[config.mk]
export PLATFORM = asap7
export DESIGN_NAME = cmos_pixel_packer
export DESIGN_NICKNAME = d
export VERILOG_FILES = /design/src/rtl/cmos_pkg.sv /design/src/rtl/sync_fifo_fwft.sv /design/src/rtl/cmos_pixel_packer.sv
export SDC_FILE = /design/constraint.sdc
export NUM_CORES = 1
export LEC_CHECK = 0
export BUFFER_PORTS_ARGS = -buffer_cell BUFx2_ASAP7_75t_R
export CAP_MARGIN = 20
export CORE_ASPECT_RATIO = 0.8
export CORE_MARGIN = 1.2
export CORE_UTILIZATION = 60
export CORNER = WC
export CTS_BUF_LIST = BUFx8_ASAP7_75t_R BUFx16f_ASAP7_75t_R
export DETAILED_ROUTE_END_ITERATION = 7
export HOLD_SLACK_MARGIN = 3.0
export PLACE_DENSITY = 0.79
export SLEW_MARGIN = 25
export SYNTH_ARGS = -nofsm -noshare
export SYNTH_HDL_FRONTEND = slang
export SYNTH_SLANG_ARGS = --single-unit
export TNS_END_PERCENT = 30
[constraint.sdc]
# times in ps, capacitances in fF
create_clock -name cmos_pclk -period 1120 [get_ports cmos_pclk]
set_input_delay 168 -clock cmos_pclk [delete_from_list [all_inputs] [get_ports cmos_pclk]]
set_output_delay 168 -clock cmos_pclk [all_outputs]
set_load 2 [all_outputs]
[src/rtl/cmos_pkg.sv]
// Shared types and widths for the CMOS pixel packer.
package cmos_pkg;

  localparam int PIX_W   = 8;
  localparam int WORD_W  = 32;
  localparam int ENTRY_W = 34;
  localparam int LCNT_W  = 10;

  typedef enum logic [1:0] {
    ST_IDLE  = 2'd0,
    ST_FRAME = 2'd1,
    ST_DROP  = 2'd2
  } state_e;

  typedef struct packed {
    logic              sof;
    logic              eol;
    logic [WORD_W-1:0] data;
  } entry_t;

  // Place a pixel into its byte lane. Lane 0 starts a fresh word with the
  // upper lanes cleared, so a word cut short by a line end is already
  // zero-padded.
  function automatic logic [WORD_W-1:0] put_byte(
    input logic [WORD_W-1:0] w,
    input logic [1:0]        idx,
    input logic [PIX_W-1:0]  b
  );
    logic [WORD_W-1:0] r;
    r = w;
    case (idx)
      2'd0: r = {24'd0, b};
      2'd1: r[15:8]  = b;
      2'd2: r[23:16] = b;
      default: r[31:24] = b;
    endcase
    return r;
  endfunction

endpackage

[src/rtl/sync_fifo_fwft.sv]
// Single-clock first-word-fall-through FIFO. Head entry is visible on rd_data
// whenever not empty; rd_data reads as zero while empty.
module sync_fifo_fwft #(
  parameter int DEPTH = 16,
  parameter int WIDTH = 34
) (
  input  logic             clk,
  input  logic             rst_n,
  input  logic             wr_en,
  input  logic [WIDTH-1:0] wr_data,
  input  logic             rd_en,
  output logic [WIDTH-1:0] rd_data,
  output logic             full,
  output logic             empty
);

  localparam int AW = $clog2(DEPTH);

  logic [WIDTH-1:0] mem_q [DEPTH];
  logic [AW:0]      wr_ptr_q, wr_ptr_d;
  logic [AW:0]      rd_ptr_q, rd_ptr_d;
  logic             wr_ok, rd_ok;

  // Extra pointer bit distinguishes full from empty; a write into a full FIFO
  // is allowed when the head is leaving in the same cycle.
  always_comb begin
    empty    = (wr_ptr_q == rd_ptr_q);
    full     = (wr_ptr_q[AW] != rd_ptr_q[AW]) &&
               (wr_ptr_q[AW-1:0] == rd_ptr_q[AW-1:0]);
    rd_ok    = rd_en & ~empty;
    wr_ok    = wr_en & (~full | rd_ok);
    wr_ptr_d = wr_ok ? wr_ptr_q + 1'b1 : wr_ptr_q;
    rd_ptr_d = rd_ok ? rd_ptr_q + 1'b1 : rd_ptr_q;
    rd_data  = empty ? '0 : mem_q[rd_ptr_q[AW-1:0]];
  end

  // Pointer registers; reset empties the FIFO.
  always_ff @(posedge clk or negedge rst_n) begin
    if (!rst_n) begin
      wr_ptr_q <= '0;
      rd_ptr_q <= '0;
    end else begin
      wr_ptr_q <= wr_ptr_d;
      rd_ptr_q <= rd_ptr_d;
    end
  end

  // Storage array; contents are don't-care until written.
  always_ff @(posedge clk) begin
    if (wr_ok) mem_q[wr_ptr_q[AW-1:0]] <= wr_data;
  end

endmodule

[src/rtl/cmos_pixel_packer.sv]
// Packs 8-bit CMOS pixels into 32-bit little-endian words with sof/eol
// markers, buffered in a FWFT FIFO with ready/valid output. An overflow
// truncates the rest of the frame and is counted.
//
// state    | meaning
// ---------+-----------------------------------------------------------
// ST_IDLE  | outside a frame, bytes ignored, waiting for vsync rise
// ST_FRAME | assembling and writing words for the current frame
// ST_DROP  | FIFO overflowed, discarding bytes until vsync falls
module cmos_pixel_packer
  import cmos_pkg::*;
#(
  parameter int FIFO_DEPTH = 16,
  parameter int LINE_WORDS = 320
) (
  input  logic              cmos_pclk,
  input  logic              rst_n,
  input  logic              cmos_frame_vsync,
  input  logic              cmos_frame_href,
  input  logic [PIX_W-1:0]  cmos_frame_data,
  output logic [WORD_W-1:0] pkt_data,
  output logic              pkt_sof,
  output logic              pkt_eol,
  output logic              pkt_valid,
  input  logic              pkt_ready,
  output logic              frame_drop,
  output logic [15:0]       drop_cnt,
  output logic              line_err
);

  localparam logic [LCNT_W-1:0] LINE_WORDS_C = LCNT_W'(LINE_WORDS);

  state_e            state_q, state_d;
  logic              vs_d_q, hs_d_q;
  logic [1:0]        idx_q, idx_d;
  logic [WORD_W-1:0] asm_q, asm_d;
  logic [WORD_W-1:0] word_q, word_d;
  logic              word_rdy_q, word_rdy_d;
  logic              sof_pend_q, sof_pend_d;
  logic [LCNT_W-1:0] line_cnt_q, line_cnt_d;
  logic              line_err_q, line_err_d;
  logic              frame_drop_q, frame_drop_d;
  logic [15:0]       drop_cnt_q, drop_cnt_d;

  logic   frame_start, line_end, flush;
  logic   in_frame, enter_drop;
  logic   byte_in, part_wr, wr_req, overflow, wr_en, rd_en;
  logic   fifo_full, fifo_empty;
  entry_t wr_entry, rd_entry;

  // Edge detection and write request decode.
  always_comb begin
    frame_start = cmos_frame_vsync & ~vs_d_q;
    line_end    = ~cmos_frame_href & hs_d_q;
    // A line also ends when vsync drops in the middle of it.
    flush       = in_frame & (line_end | ~cmos_frame_vsync);
    part_wr     = flush & (idx_q != 2'd0);
    wr_req      = in_frame & (word_rdy_q | part_wr);
    rd_en       = pkt_valid & pkt_ready;
    overflow    = wr_req & fifo_full & ~rd_en;
    wr_en       = wr_req & ~overflow;
    byte_in     = in_frame & cmos_frame_vsync & cmos_frame_href & ~overflow;
    // The held full word and a partial word are never pending together: a
    // held word means the index already wrapped to zero.
    wr_entry.sof  = sof_pend_q;
    wr_entry.eol  = part_wr | (word_rdy_q & flush);
    wr_entry.data = word_rdy_q ? word_q : asm_q;
  end

  // FSM state register.
  always_ff @(posedge cmos_pclk or negedge rst_n) begin
    if (!rst_n) state_q <= ST_IDLE;
    else        state_q <= state_d;
  end

  // FSM next-state logic.
  always_comb begin
    state_d = state_q;
    unique case (state_q)
      ST_IDLE:  if (frame_start) state_d = ST_FRAME;
      ST_FRAME: begin
        if (overflow)               state_d = ST_DROP;
        else if (!cmos_frame_vsync) state_d = ST_IDLE;
      end
      ST_DROP:  if (!cmos_frame_vsync) state_d = ST_IDLE;
      default:  state_d = ST_IDLE;
    endcase
  end

  // FSM outputs.
  always_comb begin
    in_frame   = (state_q == ST_FRAME);
    enter_drop = in_frame & overflow;
  end

  // Datapath next-state: assembly, held word, markers, counters.
  always_comb begin
    idx_d        = idx_q;
    asm_d        = asm_q;
    word_d       = word_q;
    word_rdy_d   = 1'b0;
    sof_pend_d   = sof_pend_q;
    line_cnt_d   = line_cnt_q;
    line_err_d   = 1'b0;
    frame_drop_d = frame_drop_q;
    drop_cnt_d   = drop_cnt_q;

    if (!in_frame || flush || overflow) begin
      idx_d = 2'd0;
    end else if (byte_in) begin
      idx_d = idx_q + 2'd1;
    end

    if (byte_in) begin
      asm_d = put_byte(asm_q, idx_q, cmos_frame_data);
      if (idx_q == 2'd3) begin
        // Hold the completed word one cycle so eol can be decided from href.
        word_d     = asm_d;
        word_rdy_d = 1'b1;
      end
    end

    if (frame_start)  sof_pend_d = 1'b1;
    else if (wr_en)   sof_pend_d = 1'b0;

    if (!in_frame || flush) line_cnt_d = '0;
    else if (wr_req)        line_cnt_d = line_cnt_q + 1'b1;

    // Count includes the word written on the line-end cycle itself.
    if (in_frame && line_end && !overflow &&
        ((line_cnt_q + LCNT_W'(wr_req)) != LINE_WORDS_C))
      line_err_d = 1'b1;

    if (frame_start)     frame_drop_d = 1'b0;
    else if (enter_drop) frame_drop_d = 1'b1;

    if (enter_drop && (drop_cnt_q != 16'hFFFF)) drop_cnt_d = drop_cnt_q + 16'd1;
  end

  // Datapath registers. vs_d resets high so a vsync already high at reset
  // release is not taken as a frame start; output resumes at the next rise.
  always_ff @(posedge cmos_pclk or negedge rst_n) begin
    if (!rst_n) begin
      vs_d_q       <= 1'b1;
      hs_d_q       <= 1'b0;
      idx_q        <= 2'd0;
      asm_q        <= '0;
      word_q       <= '0;
      word_rdy_q   <= 1'b0;
      sof_pend_q   <= 1'b0;
      line_cnt_q   <= '0;
      line_err_q   <= 1'b0;
      frame_drop_q <= 1'b0;
      drop_cnt_q   <= '0;
    end else begin
      vs_d_q       <= cmos_frame_vsync;
      hs_d_q       <= cmos_frame_href;
      idx_q        <= idx_d;
      asm_q        <= asm_d;
      word_q       <= word_d;
      word_rdy_q   <= word_rdy_d;
      sof_pend_q   <= sof_pend_d;
      line_cnt_q   <= line_cnt_d;
      line_err_q   <= line_err_d;
      frame_drop_q <= frame_drop_d;
      drop_cnt_q   <= drop_cnt_d;
    end
  end

  sync_fifo_fwft #(
    .DEPTH (FIFO_DEPTH),
    .WIDTH (ENTRY_W)
  ) u_fifo (
    .clk     (cmos_pclk),
    .rst_n   (rst_n),
    .wr_en   (wr_en),
    .wr_data (wr_entry),
    .rd_en   (rd_en),
    .rd_data (rd_entry),
    .full    (fifo_full),
    .empty   (fifo_empty)
  );

  // Output mapping.
  always_comb begin
    pkt_valid  = ~fifo_empty;
    pkt_data   = rd_entry.data;
    pkt_sof    = rd_entry.sof;
    pkt_eol    = rd_entry.eol;
    frame_drop = frame_drop_q;
    drop_cnt   = drop_cnt_q;
    line_err   = line_err_q;
  end

endmodule

[asap7_excerpts/config.mk]
# From asap7/config.mk (excerpt)
# The design's config.mk overrides what is set with ?=.
export DONT_USE_CELLS          = *x1p*_ASAP7* *xp*_ASAP7*
export DONT_USE_CELLS          += SDF* ICG*
export PLACE_DENSITY ?= 0.60
export MIN_ROUTING_LAYER       ?= M2
export MIN_CLK_ROUTING_LAYER   ?= M4
export MAX_ROUTING_LAYER       ?= M7
[asap7_excerpts/tech.lef]
# From asap7/lef/asap7_tech_1x_201209.lef (excerpt)
LAYER M1
  TYPE ROUTING ;
  DIRECTION VERTICAL ;
  PITCH 0.036 ;
  WIDTH 0.018 ;
END M1
LAYER M2
  TYPE ROUTING ;
  DIRECTION HORIZONTAL ;
  WIDTH 0.018 ;
  PITCH 0.045 0.036 ;
END M2
LAYER M3
  TYPE ROUTING ;
  DIRECTION VERTICAL ;
  PITCH 0.036 ;
  WIDTH 0.018 ;
END M3
LAYER M4
  TYPE ROUTING ;
  DIRECTION HORIZONTAL ;
  PITCH 0.048 ;
  WIDTH 0.024 ;
END M4
LAYER M5
  TYPE ROUTING ;
  DIRECTION VERTICAL ;
  PITCH 0.048 ;
  WIDTH 0.024 ;
END M5
LAYER M6
  TYPE ROUTING ;
  DIRECTION HORIZONTAL ;
  PITCH 0.064 ;
  WIDTH 0.032 ;
END M6
LAYER M7
  TYPE ROUTING ;
  DIRECTION VERTICAL ;
  PITCH 0.064 ;
  WIDTH 0.032 ;
  TYPE ROUTING ;
  DIRECTION VERTICAL ;
END M7
# From asap7/lef/asap7sc7p5t_28_R_1x_220121a.lef (excerpt)
SITE asap7sc7p5t
  CLASS CORE ;
  SIZE 0.054 BY 0.270 ;
END asap7sc7p5t
[asap7_excerpts/setRC.tcl]
# From asap7/setRC.tcl (excerpt)
# Resistance in kohm and capacitance in fF, per um of wire. Final timing uses extracted values instead.
set_layer_rc -layer M2 -resistance 4.62311E-02 -capacitance 1.84542E-01
set_layer_rc -layer M3 -resistance 3.63251E-02 -capacitance 1.53955E-01
set_layer_rc -layer M4 -resistance 2.03083E-02 -capacitance 1.89434E-01
set_layer_rc -layer M5 -resistance 1.93005E-02 -capacitance 1.71593E-01
set_layer_rc -layer M6 -resistance 1.18619E-02 -capacitance 1.76146E-01
set_layer_rc -layer M7 -resistance 1.25311E-02 -capacitance 1.47030E-01
set_wire_rc -signal -resistance 3.23151E-02 -capacitance 1.73323E-01
set_wire_rc -clock -resistance 5.13971E-02 -capacitance 1.44549E-01
[asap7_excerpts/cells.lib]
/* Excerpt of the cell library that the flow read, with its values unchanged. Cells: for some kinds
   of gate, the type with the most total area after synthesis. Some cells of the worst setup path
   after layout are included. Delay tables are given for some arcs of that path, cut to the rows and
   columns near its slews and loads. Of an arc's conditions, only those that set its delay on the
   path are kept. The other tables are samples, cut to their first index points. Units and nominal
   conditions, the same in each file, are given once. Everything else is left out. */
/* asap7/lib/NLDM/asap7sc7p5t_INVBUF_RVT_SS_nldm_220122.lib.gz */
library (asap7sc7p5t_INVBUF_RVT_SS_nldm_211120) {
  delay_model : table_lookup;
  capacitive_load_unit (1,ff);
  leakage_power_unit : "1pW";
  time_unit : "1ps";
  voltage_unit : "1V";
  input_threshold_pct_fall : 50;
  input_threshold_pct_rise : 50;
  nom_temperature : 100;
  nom_voltage : 0.63;
  output_threshold_pct_fall : 50;
  output_threshold_pct_rise : 50;
  slew_lower_threshold_pct_fall : 10;
  slew_lower_threshold_pct_rise : 10;
  slew_upper_threshold_pct_fall : 90;
  slew_upper_threshold_pct_rise : 90;
  operating_conditions (PVT_0P63V_100C) {
    process : 1;
    temperature : 100;
    voltage : 0.63;
  }
  lu_table_template (delay_template_7x7_x1) {
    variable_1 : input_net_transition;
    variable_2 : total_output_net_capacitance;
  }
  cell (BUFx2_ASAP7_75t_R) {
    area : 0.0729;
    pin (Y) {
      direction : output;
      function : "A";
      max_capacitance : 92.16;
      timing () {
        related_pin : "A";
        timing_sense : positive_unate;
        timing_type : combinational;
        cell_fall (delay_template_7x7_x1) {
          index_1 ("20, 40");
          index_2 ("1.44, 2.88");
          values ( \
            "32.9584, 37.607", \
            "39.9892, 44.6455" \
          );
        }
      }
    }
    pin (A) {
      direction : input;
      capacitance : 0.5065;
    }
  }
  cell (BUFx5_ASAP7_75t_R) {
    area : 0.11664;
    pin (Y) {
      direction : output;
      function : "A";
      max_capacitance : 184.32;
      timing () {
        related_pin : "A";
        timing_sense : positive_unate;
        timing_type : combinational;
        cell_fall (delay_template_7x7_x1) {
          index_1 ("80, 160");
          index_2 ("23.04, 46.08, 92.16, 184.32");
          values ( \
            "83.3676, 106.416, 151.456, 241.108", \
            "102.934, 126.181, 170.919, 260.514" \
          );
        }
      }
    }
    pin (A) {
      direction : input;
      capacitance : 0.587514;
    }
  }
}
/* asap7/lib/NLDM/asap7sc7p5t_OA_RVT_SS_nldm_211120.lib.gz */
library (asap7sc7p5t_OA_RVT_SS_nldm_211120) {
  lu_table_template (delay_template_7x7_x1) {
    variable_1 : input_net_transition;
    variable_2 : total_output_net_capacitance;
  }
  cell (OA211x2_ASAP7_75t_R) {
    area : 0.11664;
    pin (Y) {
      direction : output;
      function : "(A1 * B * C) + (A2 * B * C)";
      max_capacitance : 92.16;
      timing () {
        related_pin : "B";
        timing_sense : positive_unate;
        timing_type : combinational;
        when : "(A1 * A2 * C)";
        cell_fall (delay_template_7x7_x1) {
          index_1 ("10, 20, 40, 80, 160, 320");
          index_2 ("1.44, 2.88");
          values ( \
            "54.3689, 60.5942", \
            "57.5715, 63.7942", \
            "64.5959, 70.8144", \
            "79.7972, 85.8514", \
            "105.545, 112.206", \
            "141.372, 148.87" \
          );
        }
      }
    }
    pin (A1) {
      direction : input;
      capacitance : 0.452518;
    }
    pin (A2) {
      direction : input;
      capacitance : 0.481403;
    }
    pin (B) {
      direction : input;
      capacitance : 0.364942;
    }
    pin (C) {
      direction : input;
      capacitance : 0.375156;
    }
  }
  cell (OA21x2_ASAP7_75t_R) {
    area : 0.10206;
    leakage_power () {
      value : 2495.68;
    }
    pin (Y) {
      direction : output;
      function : "(A1 * B) + (A2 * B)";
      max_capacitance : 92.16;
      timing () {
        related_pin : "A2";
        timing_sense : positive_unate;
        timing_type : combinational;
        cell_fall (delay_template_7x7_x1) {
          index_1 ("10, 20, 40");
          index_2 ("1.44, 2.88, 5.76");
          values ( \
            "37.5115, 42.8057, 51.4947", \
            "40.2472, 45.5464, 54.2292", \
            "46.4492, 51.7218, 60.1648" \
          );
        }
      }
    }
    pin (A1) {
      direction : input;
      capacitance : 0.513005;
    }
    pin (A2) {
      direction : input;
      capacitance : 0.542924;
    }
    pin (B) {
      direction : input;
      capacitance : 0.531608;
    }
  }
}
/* asap7/lib/NLDM/asap7sc7p5t_SEQ_RVT_SS_nldm_220123.lib */
library (asap7sc7p5t_SEQ_RVT_SS_nldm_220123) {
  lu_table_template (delay_template_7x7) {
    variable_1 : input_net_transition;
    variable_2 : total_output_net_capacitance;
  }
  power_lut_template (passive_power_template_7x1) {
    variable_1 : input_transition_time;
  }
  cell (DFFASRHQNx1_ASAP7_75t_R) {
    area : 0.37908;
    pin (QN) {
      direction : output;
      function : "IQN";
      max_capacitance : 46.08;
      timing () {
        related_pin : "CLK";
        timing_sense : non_unate;
        timing_type : rising_edge;
        cell_fall (delay_template_7x7) {
          index_1 ("10, 20, 40");
          index_2 ("2.88, 5.76, 11.52");
          values ( \
            "105.75, 126.286, 158.988", \
            "109.433, 129.978, 162.66", \
            "116.347, 136.878, 169.595" \
          );
        }
      }
    }
    pin (CLK) {
      direction : input;
      capacitance : 0.433982;
    }
    pin (D) {
      direction : input;
      capacitance : 0.527811;
    }
    pin (RESETN) {
      direction : input;
      capacitance : 0.704025;
    }
    pin (SETN) {
      direction : input;
      capacitance : 1.02641;
    }
    ff (IQN,IQNN) {
      clear : "!SETN";
      clocked_on : "CLK";
      next_state : "!D";
      preset : "!RESETN";
    }
  }
  cell (DFFHQNx1_ASAP7_75t_R) {
    area : 0.2916;
    leakage_power () {
      value : 3148.24;
    }
    pin (QN) {
      direction : output;
      function : "IQN";
      max_capacitance : 46.08;
    }
    pin (CLK) {
      direction : input;
      capacitance : 0.446638;
      internal_power () {
        when : "(!D * !QN)";
        fall_power (passive_power_template_7x1) {
          index_1 ("5, 10, 20");
          values ( \
            "0.451302, 0.449199, 0.445102" \
          );
        }
      }
    }
    pin (D) {
      direction : input;
      capacitance : 0.524726;
    }
    ff (IQN,IQNN) {
      clocked_on : "CLK";
      next_state : "!D";
    }
  }
}
/* asap7/lib/NLDM/asap7sc7p5t_SIMPLE_RVT_SS_nldm_211120.lib.gz */
library (asap7sc7p5t_SIMPLE_RVT_SS_nldm_211120) {
  lu_table_template (delay_template_7x7_x1) {
    variable_1 : input_net_transition;
    variable_2 : total_output_net_capacitance;
  }
  cell (NAND2x1_ASAP7_75t_R) {
    area : 0.08748;
    leakage_power () {
      value : 1019.9;
    }
    pin (Y) {
      direction : output;
      function : "(!A) + (!B)";
      max_capacitance : 46.08;
    }
    pin (A) {
      direction : input;
      capacitance : 0.924899;
    }
    pin (B) {
      direction : input;
      capacitance : 0.924444;
    }
  }
  cell (OR3x1_ASAP7_75t_R) {
    area : 0.08748;
    pin (Y) {
      direction : output;
      function : "(A) + (B) + (C)";
      max_capacitance : 46.08;
      timing () {
        related_pin : "C";
        timing_sense : positive_unate;
        timing_type : combinational;
        cell_fall (delay_template_7x7_x1) {
          index_1 ("20, 40");
          index_2 ("0.72, 1.44, 2.88");
          values ( \
            "46.2898, 51.8108, 60.8392", \
            "49.9615, 55.4759, 64.4735" \
          );
        }
      }
    }
    pin (A) {
      direction : input;
      capacitance : 0.549179;
    }
    pin (B) {
      direction : input;
      capacitance : 0.510903;
    }
    pin (C) {
      direction : input;
      capacitance : 0.511424;
    }
  }
}
# [Yosys cells after proc, flatten, opt, wreduce, memory -nomap -nowiden]
# Memory sizes are Yosys's and may differ from the RTL's.
# Cells that the tools add are included.
[totals] latchBits=0 word_cells=100 ramBits=544 input_bits=13 n_memories=1 reg_bits=110 rom_bits=0 output_inout_bits=53
[mem_list] memory="u_fifo.mem_q" words=16 word_bits=34 read_ports=1 rd_ports_with_merged_regs=0 wr=1 line="sync_fifo_fwft.sv:19" rtl="logic [WIDTH-1:0] mem_q [DEPTH];"
[op_classes] add_sub_neg=6 n_mul=0 shifts=0 div=0 n_eq_ne=11 n_bitwise=27 muxes=23 reduce_logical=18 n_lt_le_gt_ge=0
[ops] operator="8-bit case mux with 2 select lines" n=3
[ops] operator="34-bit 2-to-1 mux" n=1
[ops] operator="32-bit 2-to-1 mux" n=1
[ops] operator="10-bit 2-to-1 mux" n=2
[ops] operator="16-bit by 1-bit adder with 16-bit output, second input constant" n=1
[ops] operator="1-bit AND" n=16
[ops] operator="16-bit != test, second input constant" n=1
[ops] operator="10-bit by 1-bit adder with 10-bit output" n=1
[ops] operator="10-bit by 1-bit adder with 10-bit output, second input constant" n=1
[ops] operator="5-bit by 1-bit adder with 5-bit output, second input constant" n=2
[ops] operator="2-bit 2-to-1 mux" n=5
[ops] operator="10-bit by 9-bit != test with 1-bit output, second input constant" n=1
[ops] operator="2-bit nonzero test" n=5
[ops] operator="1-bit 2-to-1 mux" n=9
[ops] operator="8-bit 2-to-1 mux" n=1
[ops] operator="1-bit NOT" n=7
[ops] operator="2-bit == test, second input constant" n=3
[ops] operator="2-bit case mux with 3 select lines" n=1
[ops] operator="5-bit == test" n=1
[ops] operator="1-bit logical AND" n=5
[ops] operator="2-bit by 1-bit == test with 1-bit output, second input constant" n=2
[ops] operator="4-bit == test" n=1
[ops] operator="2-bit logical NOT" n=2
[ops] operator="1-bit OR" n=4
[ops] operator="7 further kinds" n=9

# [Depth between registers and ports, before layout]
[logic_depth] depth_word=14 ltp_mapped=9 depth_no_buf=5

# [Modules after synthesis]
# Synthesis repeated with hierarchy kept, for this count alone.
[unflattened] hier_cells=3420 area_unflattened_um2=453.642
[modules_own_cells] module="sync_fifo_fwft" cells_per_inst=2917 instances=1 seq_area_each_um2=162.421 area_each_um2=379.270
[modules_own_cells] module="cmos_pixel_packer" cells_per_inst=503 instances=1 seq_area_each_um2=37.908 area_each_um2=74.373

# [Least setup slack after synthesis]
# No wires, ideal clock.
[synth_path] path_type="reg-to-output" startpoint="register u_fifo.rd_ptr_q[1]" endpoint="output pkt_sof" n_path_buf=3 slack_ps=529.8 arrival_ps=422.2 path_stages_with_launch=8 t_required_ps=952.0 path_cell_list="DFFASRHQNx1 > BUFx2 > BUFx2 > BUFx2 > OA211x2 > OR3x1 > OA211x2 > OA21x2"
[synth_between] elab_chain_cells=2 word_cells_on_any_way=3 classes_between="eq/ne: 1; mux: 1; memory: 1"
[synth_rtl] item="start, declared" line="sync_fifo_fwft.sv:21" rtl="logic [AW:0] rd_ptr_q, rd_ptr_d;"
[synth_rtl] item="start signal, assigned" line="sync_fifo_fwft.sv:44" rtl="rd_ptr_q <= rd_ptr_d;"
[synth_rtl] item="memory read 16 x 34 bit / 5-bit == test (equally long branches)"
[synth_rtl] item="34-bit 2-to-1 mux *" line="sync_fifo_fwft.sv:34" rtl="rd_data = empty ? '0 : mem_q[rd_ptr_q[AW-1:0]];"
[synth_rtl] item="end, declared" line="cmos_pixel_packer.sv:22" rtl="output logic pkt_sof,"
# Mark *: on every way between the ends. The rest lies on a longest branch, timed or not.

# [Worst setup path in the final report]
# Ends and elaborated chain as after synthesis.

# [Cells and area after synthesis, for the excerpt's cell types]
[synth_cell_usage] lib_cell="DFFHQNx1" n=544 total_area_um2=158.630
[synth_cell_usage] lib_cell="NAND2x1" n=657 total_area_um2=57.474
[synth_cell_usage] lib_cell="OA21x2" n=546 total_area_um2=55.725
[synth_cell_usage] lib_cell="DFFASRHQNx1" n=110 total_area_um2=41.699
[synth_cell_usage] lib_cell="OA211x2" n=273 total_area_um2=31.843
[synth_cell_usage] lib_cell="OR3x1" n=290 total_area_um2=25.369
[synth_cell_usage] lib_cell="BUFx2" n=226 total_area_um2=16.475
[synth_cell_usage] lib_cell="other types (30)" n=969 total_area_um2=77.507
[synth_cell_usage] lib_cell="all cells" n=3615 total_area_um2=464.723

# [Worst setup path after layout, arc by arc]
# Extracted parasitics: loads include the wires, and delays are computed at the effective capacitance, not at the whole load.
[layout_launch] path_type="reg-to-output" launch_clock_arrival_ps=139.6
[layout_arcs] lib_cell="DFFASRHQNx1" pins="CLK->QN" edges="rise->fall" input_wire_delay_ps=0.0 input_slew_ps=26.6 fanout=5 load_cap_fF=5.82 arc_delay_ps=132.2 t_out_ps=271.8
[layout_arcs] lib_cell="BUFx5" pins="A->Y" edges="fall->fall" input_wire_delay_ps=0.6 input_slew_ps=89.4 fanout=42 load_cap_fF=31.84 arc_delay_ps=88.2 t_out_ps=360.6
[layout_arcs] lib_cell="BUFx5" pins="A->Y" edges="fall->fall" input_wire_delay_ps=7.8 input_slew_ps=87.7 fanout=77 load_cap_fF=57.14 arc_delay_ps=96.6 t_out_ps=465.0
[layout_arcs] lib_cell="OA211x2" pins="B->Y" edges="fall->fall" input_wire_delay_ps=31.4 input_slew_ps=172.5 fanout=1 load_cap_fF=0.65 arc_delay_ps=104.7 t_out_ps=601.1
[layout_arcs] lib_cell="OR3x1" pins="C->Y" edges="fall->fall" input_wire_delay_ps=0.1 input_slew_ps=25.5 fanout=1 load_cap_fF=0.53 arc_delay_ps=45.8 t_out_ps=647.0
[layout_arcs] lib_cell="OA211x2" pins="B->Y" edges="fall->fall" input_wire_delay_ps=0.0 input_slew_ps=20.3 fanout=1 load_cap_fF=0.87 arc_delay_ps=55.2 t_out_ps=702.2
[layout_arcs] lib_cell="OA21x2" pins="A2->Y" edges="fall->fall" input_wire_delay_ps=0.1 input_slew_ps=25.8 fanout=1 load_cap_fF=1.62 arc_delay_ps=42.6 t_out_ps=744.9
[layout_arcs] lib_cell="BUFx2" pins="A->Y" edges="fall->fall" input_wire_delay_ps=0.3 input_slew_ps=20.1 fanout=1 load_cap_fF=2.19 arc_delay_ps=35.3 t_out_ps=780.5
[layout_path_end] arrival_ps=780.8 t_required_ps=952.0 slack_ps=171.2

==> metrics.txt <==
outcome=finished clean; synthesized-area fraction occupied by adder cells=0%; commonest non-fill, non-tap cell in the layout=NAND2x1; sequential area share after synthesis=43.1%; Worst slew margin=26.1%; first-pass GRT wire length=14.8 mm; Top delay family on crit path=buffers and inverters; net total in the final layout=3576; Clock Sinks=654; WP buf/inv=3; die width=33.5 µm; post-layout minimum cycle time=949 ps; Crit-path slowest cell=DFFASRHQNx1; CTS root buf=BUFx8; CORE AREA=763 µm²; leading cell types in the layout, fill and taps excluded=NAND2x1 (657), OA21x2 (546), DFFHQNx1 (544), INVx1 (381), OR3x1 (290); post-CTS sizing=0; Power Density=3850 nW/µm²; Die H=27.3 µm; Compound-Gate Fraction of Synth Area=22.8%; post-synthesis instance area=465 µm²; Fillers=3992; drt drc=0; Yosys reg bits=654; element type at the critical path start=flip-flop; DRT iter0 DRCs=754; r2r setup slk=313 ps; Mean Syn Cell Area=0.129 µm²; Final Slew Violations=0; area of the multi-input gates=219 µm²; Clk Latency, worst-skew pair=140 ps; Setup violations, final=0; CP Class=flip-flop to output port; XOR/XNOR share of the synthesized area=1.12%; crit-path cells=BUFx5, BUFx5, OA211x2, OR3x1, OA211x2, OA21x2, BUFx2; synth warn=1; P_leak=6010 nW; crit end category=output port; Layout area overhead=2.04%; pin count of the biggest net entering global routing=89; Clock Tree Buf Depth=3; Hold Vio Cnt, Final=0; num rows=91; via-per-instance ratio=8.33; clock-pin slew on the worst setup and hold paths=27 ps; Unique masters post-synth=37; CP arrival=781 ps; share of cells above drive strength 1=30.0%; Setup TNS Final=0 ps; Tightest Pin Transition=236 ps; Simple-Gate Fraction of Synth Area=23.2%; first-pass iteration count of the detailed router=4; worst vdd rail ir drop=2.33 mV; hold slack=44.4 ps; Max Clk Rate=1.05 GHz; final worst-path cycle share=84.7%; Die ar.=915 µm²; crit-path max FO=77; Post-DP HPWL=5.80 mm; vias=31776; setup bufs post-CTS=0; ant diodes=0; TritonCTS clock tree=done; GRT Util Overall=12.6%; RSZ-0062 raised after global routing=false; Detail Route Antenna Nets=0; register area=200 µm²; CTS Buf Count=36; Max Clock Skew=16.3 ps; Max Cap Viol=0; # IOs=66; cts hold-fix bufs=0; vias in the first global route=27011; CTS H-Tree Depth=2; Hold Path Class=input port to flip-flop; global route overflow=0; Syn Inst Count=3615; largest family of logic cells by synthesized area=simple AND/OR/NAND/NOR gates; IO buf count=65; gpl congestion=0.560; Routed WL=9.79 mm; Initial Utilization=60.9%; CP max stage delay=132 ps; Req. time, crit path=952 ps; wire length per cell=2.57 µm
routing by layer:
layer	routed length, µm	up-vias	track usage (%)
M7	0	-	0
M4	1300	140	1.95
M6	3	0	0
M3	4600	2317	24.8
M2	3740	17532	33.0
M1	-	11785	-
M5	152	2	1.55
cell type report:
class | instances | area share (%)
Inverter | 377 | 3.51
Clock buffer | 41 | 2.50
Tie cell | 110 | 1.01
Multi-Input combinational cell | 2247 | 46.2
Clock inverter | 22 | 0.311
Timing Repair Buffer | 137 | 2.82
Sequential cell | 654 | 42.2
Tap cell | 228 | 1.40
stage by stage:
stage | util [%] | instances | area, µm² | setup slack (ps) | power, mW
floorplan | - | 3724 | 469 | 530 | 1.34
global placement | 60.0 | 3734 | 457 | 344 | 1.45
detailed placement | 60.2 | 3747 | 459 | 344 | 1.46
CTS | 62.0 | 3810 | 473 | 182 | 1.81
global route | 62.2 | 3816 | 474 | 155 | 1.88
finish | 62.2 | 3816 | 474 | 171 | 1.82
synth_stat cells:
cell / instances / area [µm²]
NAND2x1: 657 / 57.5
OA21x2: 546 / 55.7
DFFHQNx1: 544 / 159
INVx1: 377 / 16.5
OR3x1: 290 / 25.4
OA211x2: 273 / 31.8
BUFx2: 226 / 16.5
AND3x1: 121 / 10.6
DFFASRHQNx1: 110 / 41.7
AO21x1: 101 / 8.84
NOR2x1: 82 / 7.17
BUFx3: 59 / 5.16
AOI21x1: 36 / 4.20
BUFx6f: 35 / 5.10
XNOR2x2: 20 / 3.21
AND4x1: 19 / 1.94
OR4x1: 19 / 1.94
AO32x1: 16 / 1.87
BUFx4f: 14 / 1.63
AO221x1: 12 / 1.75
OR2x2: 9 / 0.787
XOR2x2: 8 / 1.28
AND2x2: 7 / 0.612
OR5x1: 7 / 0.816
OAI21x1: 5 / 0.583
NOR2x2: 4 / 0.583
XNOR2x1: 4 / 0.700
AND5x1: 2 / 0.233
AO22x1: 2 / 0.262
AOI221x1: 2 / 0.408
BUFx12f: 2 / 0.525
AND4x2: 1 / 0.117
AOI22x1: 1 / 0.146
NAND2x2: 1 / 0.146
NOR3x1: 1 / 0.160
OA31x2: 1 / 0.219
TIEHIx1: 1 / 0.0437
where the power goes:
part / switching [mW] / leakage [nW] / internal (mW)
combinational: 0.379 / 4060 / 0.403
clock: 0.187 / 276 / 0.180
sequential: 0.0433 / 1670 / 0.625
kinds of logic after synthesis:
group,count (synthesis)
compound gates,995
xor+xnor,32
buf+inv,713
flops,654
other cells,1
simple gates,1220
sequential cells by signal, indices dropped and copies added, names as in the netlist:
register and count:
line_err 1, u_fifo.rd_ptr_q 5, line_cnt_q 10, drop_cnt 16
sof_pend_q 1, word_q 32, state_q 2, idx_q 2
word_rdy_q 1, frame_drop 1, asm_q 32, hs_d_q 1
vs_d_q 1, u_fifo.mem_q 544, u_fifo.wr_ptr_q 5
final timing paths:
kind                                                     start                       endpoint  depth (start not counted)
worst max-delay path            u_fifo.rd_ptr_q[1]$_DFFE_PN0P_                        pkt_sof                          7
worst min-delay path                          cmos_frame_vsync               vs_d_q$_DFF_PN1_                          1
worst max register to register  u_fifo.rd_ptr_q[3]$_DFFE_PN0P_  u_fifo.mem_q[7][12]$_DFFE_PP_                          7
worst min register to register          word_q[20]$_DFFE_PN0P_         word_q[20]$_DFFE_PN0P_                          1
max in group asynchronous                                rst_n         word_q[13]$_DFFE_PN0P_                          2
min in group asynchronous                                rst_n        drop_cnt[6]$_DFFE_PN0P_                          1
Note: power is estimated with default switching activity, not from simulation.
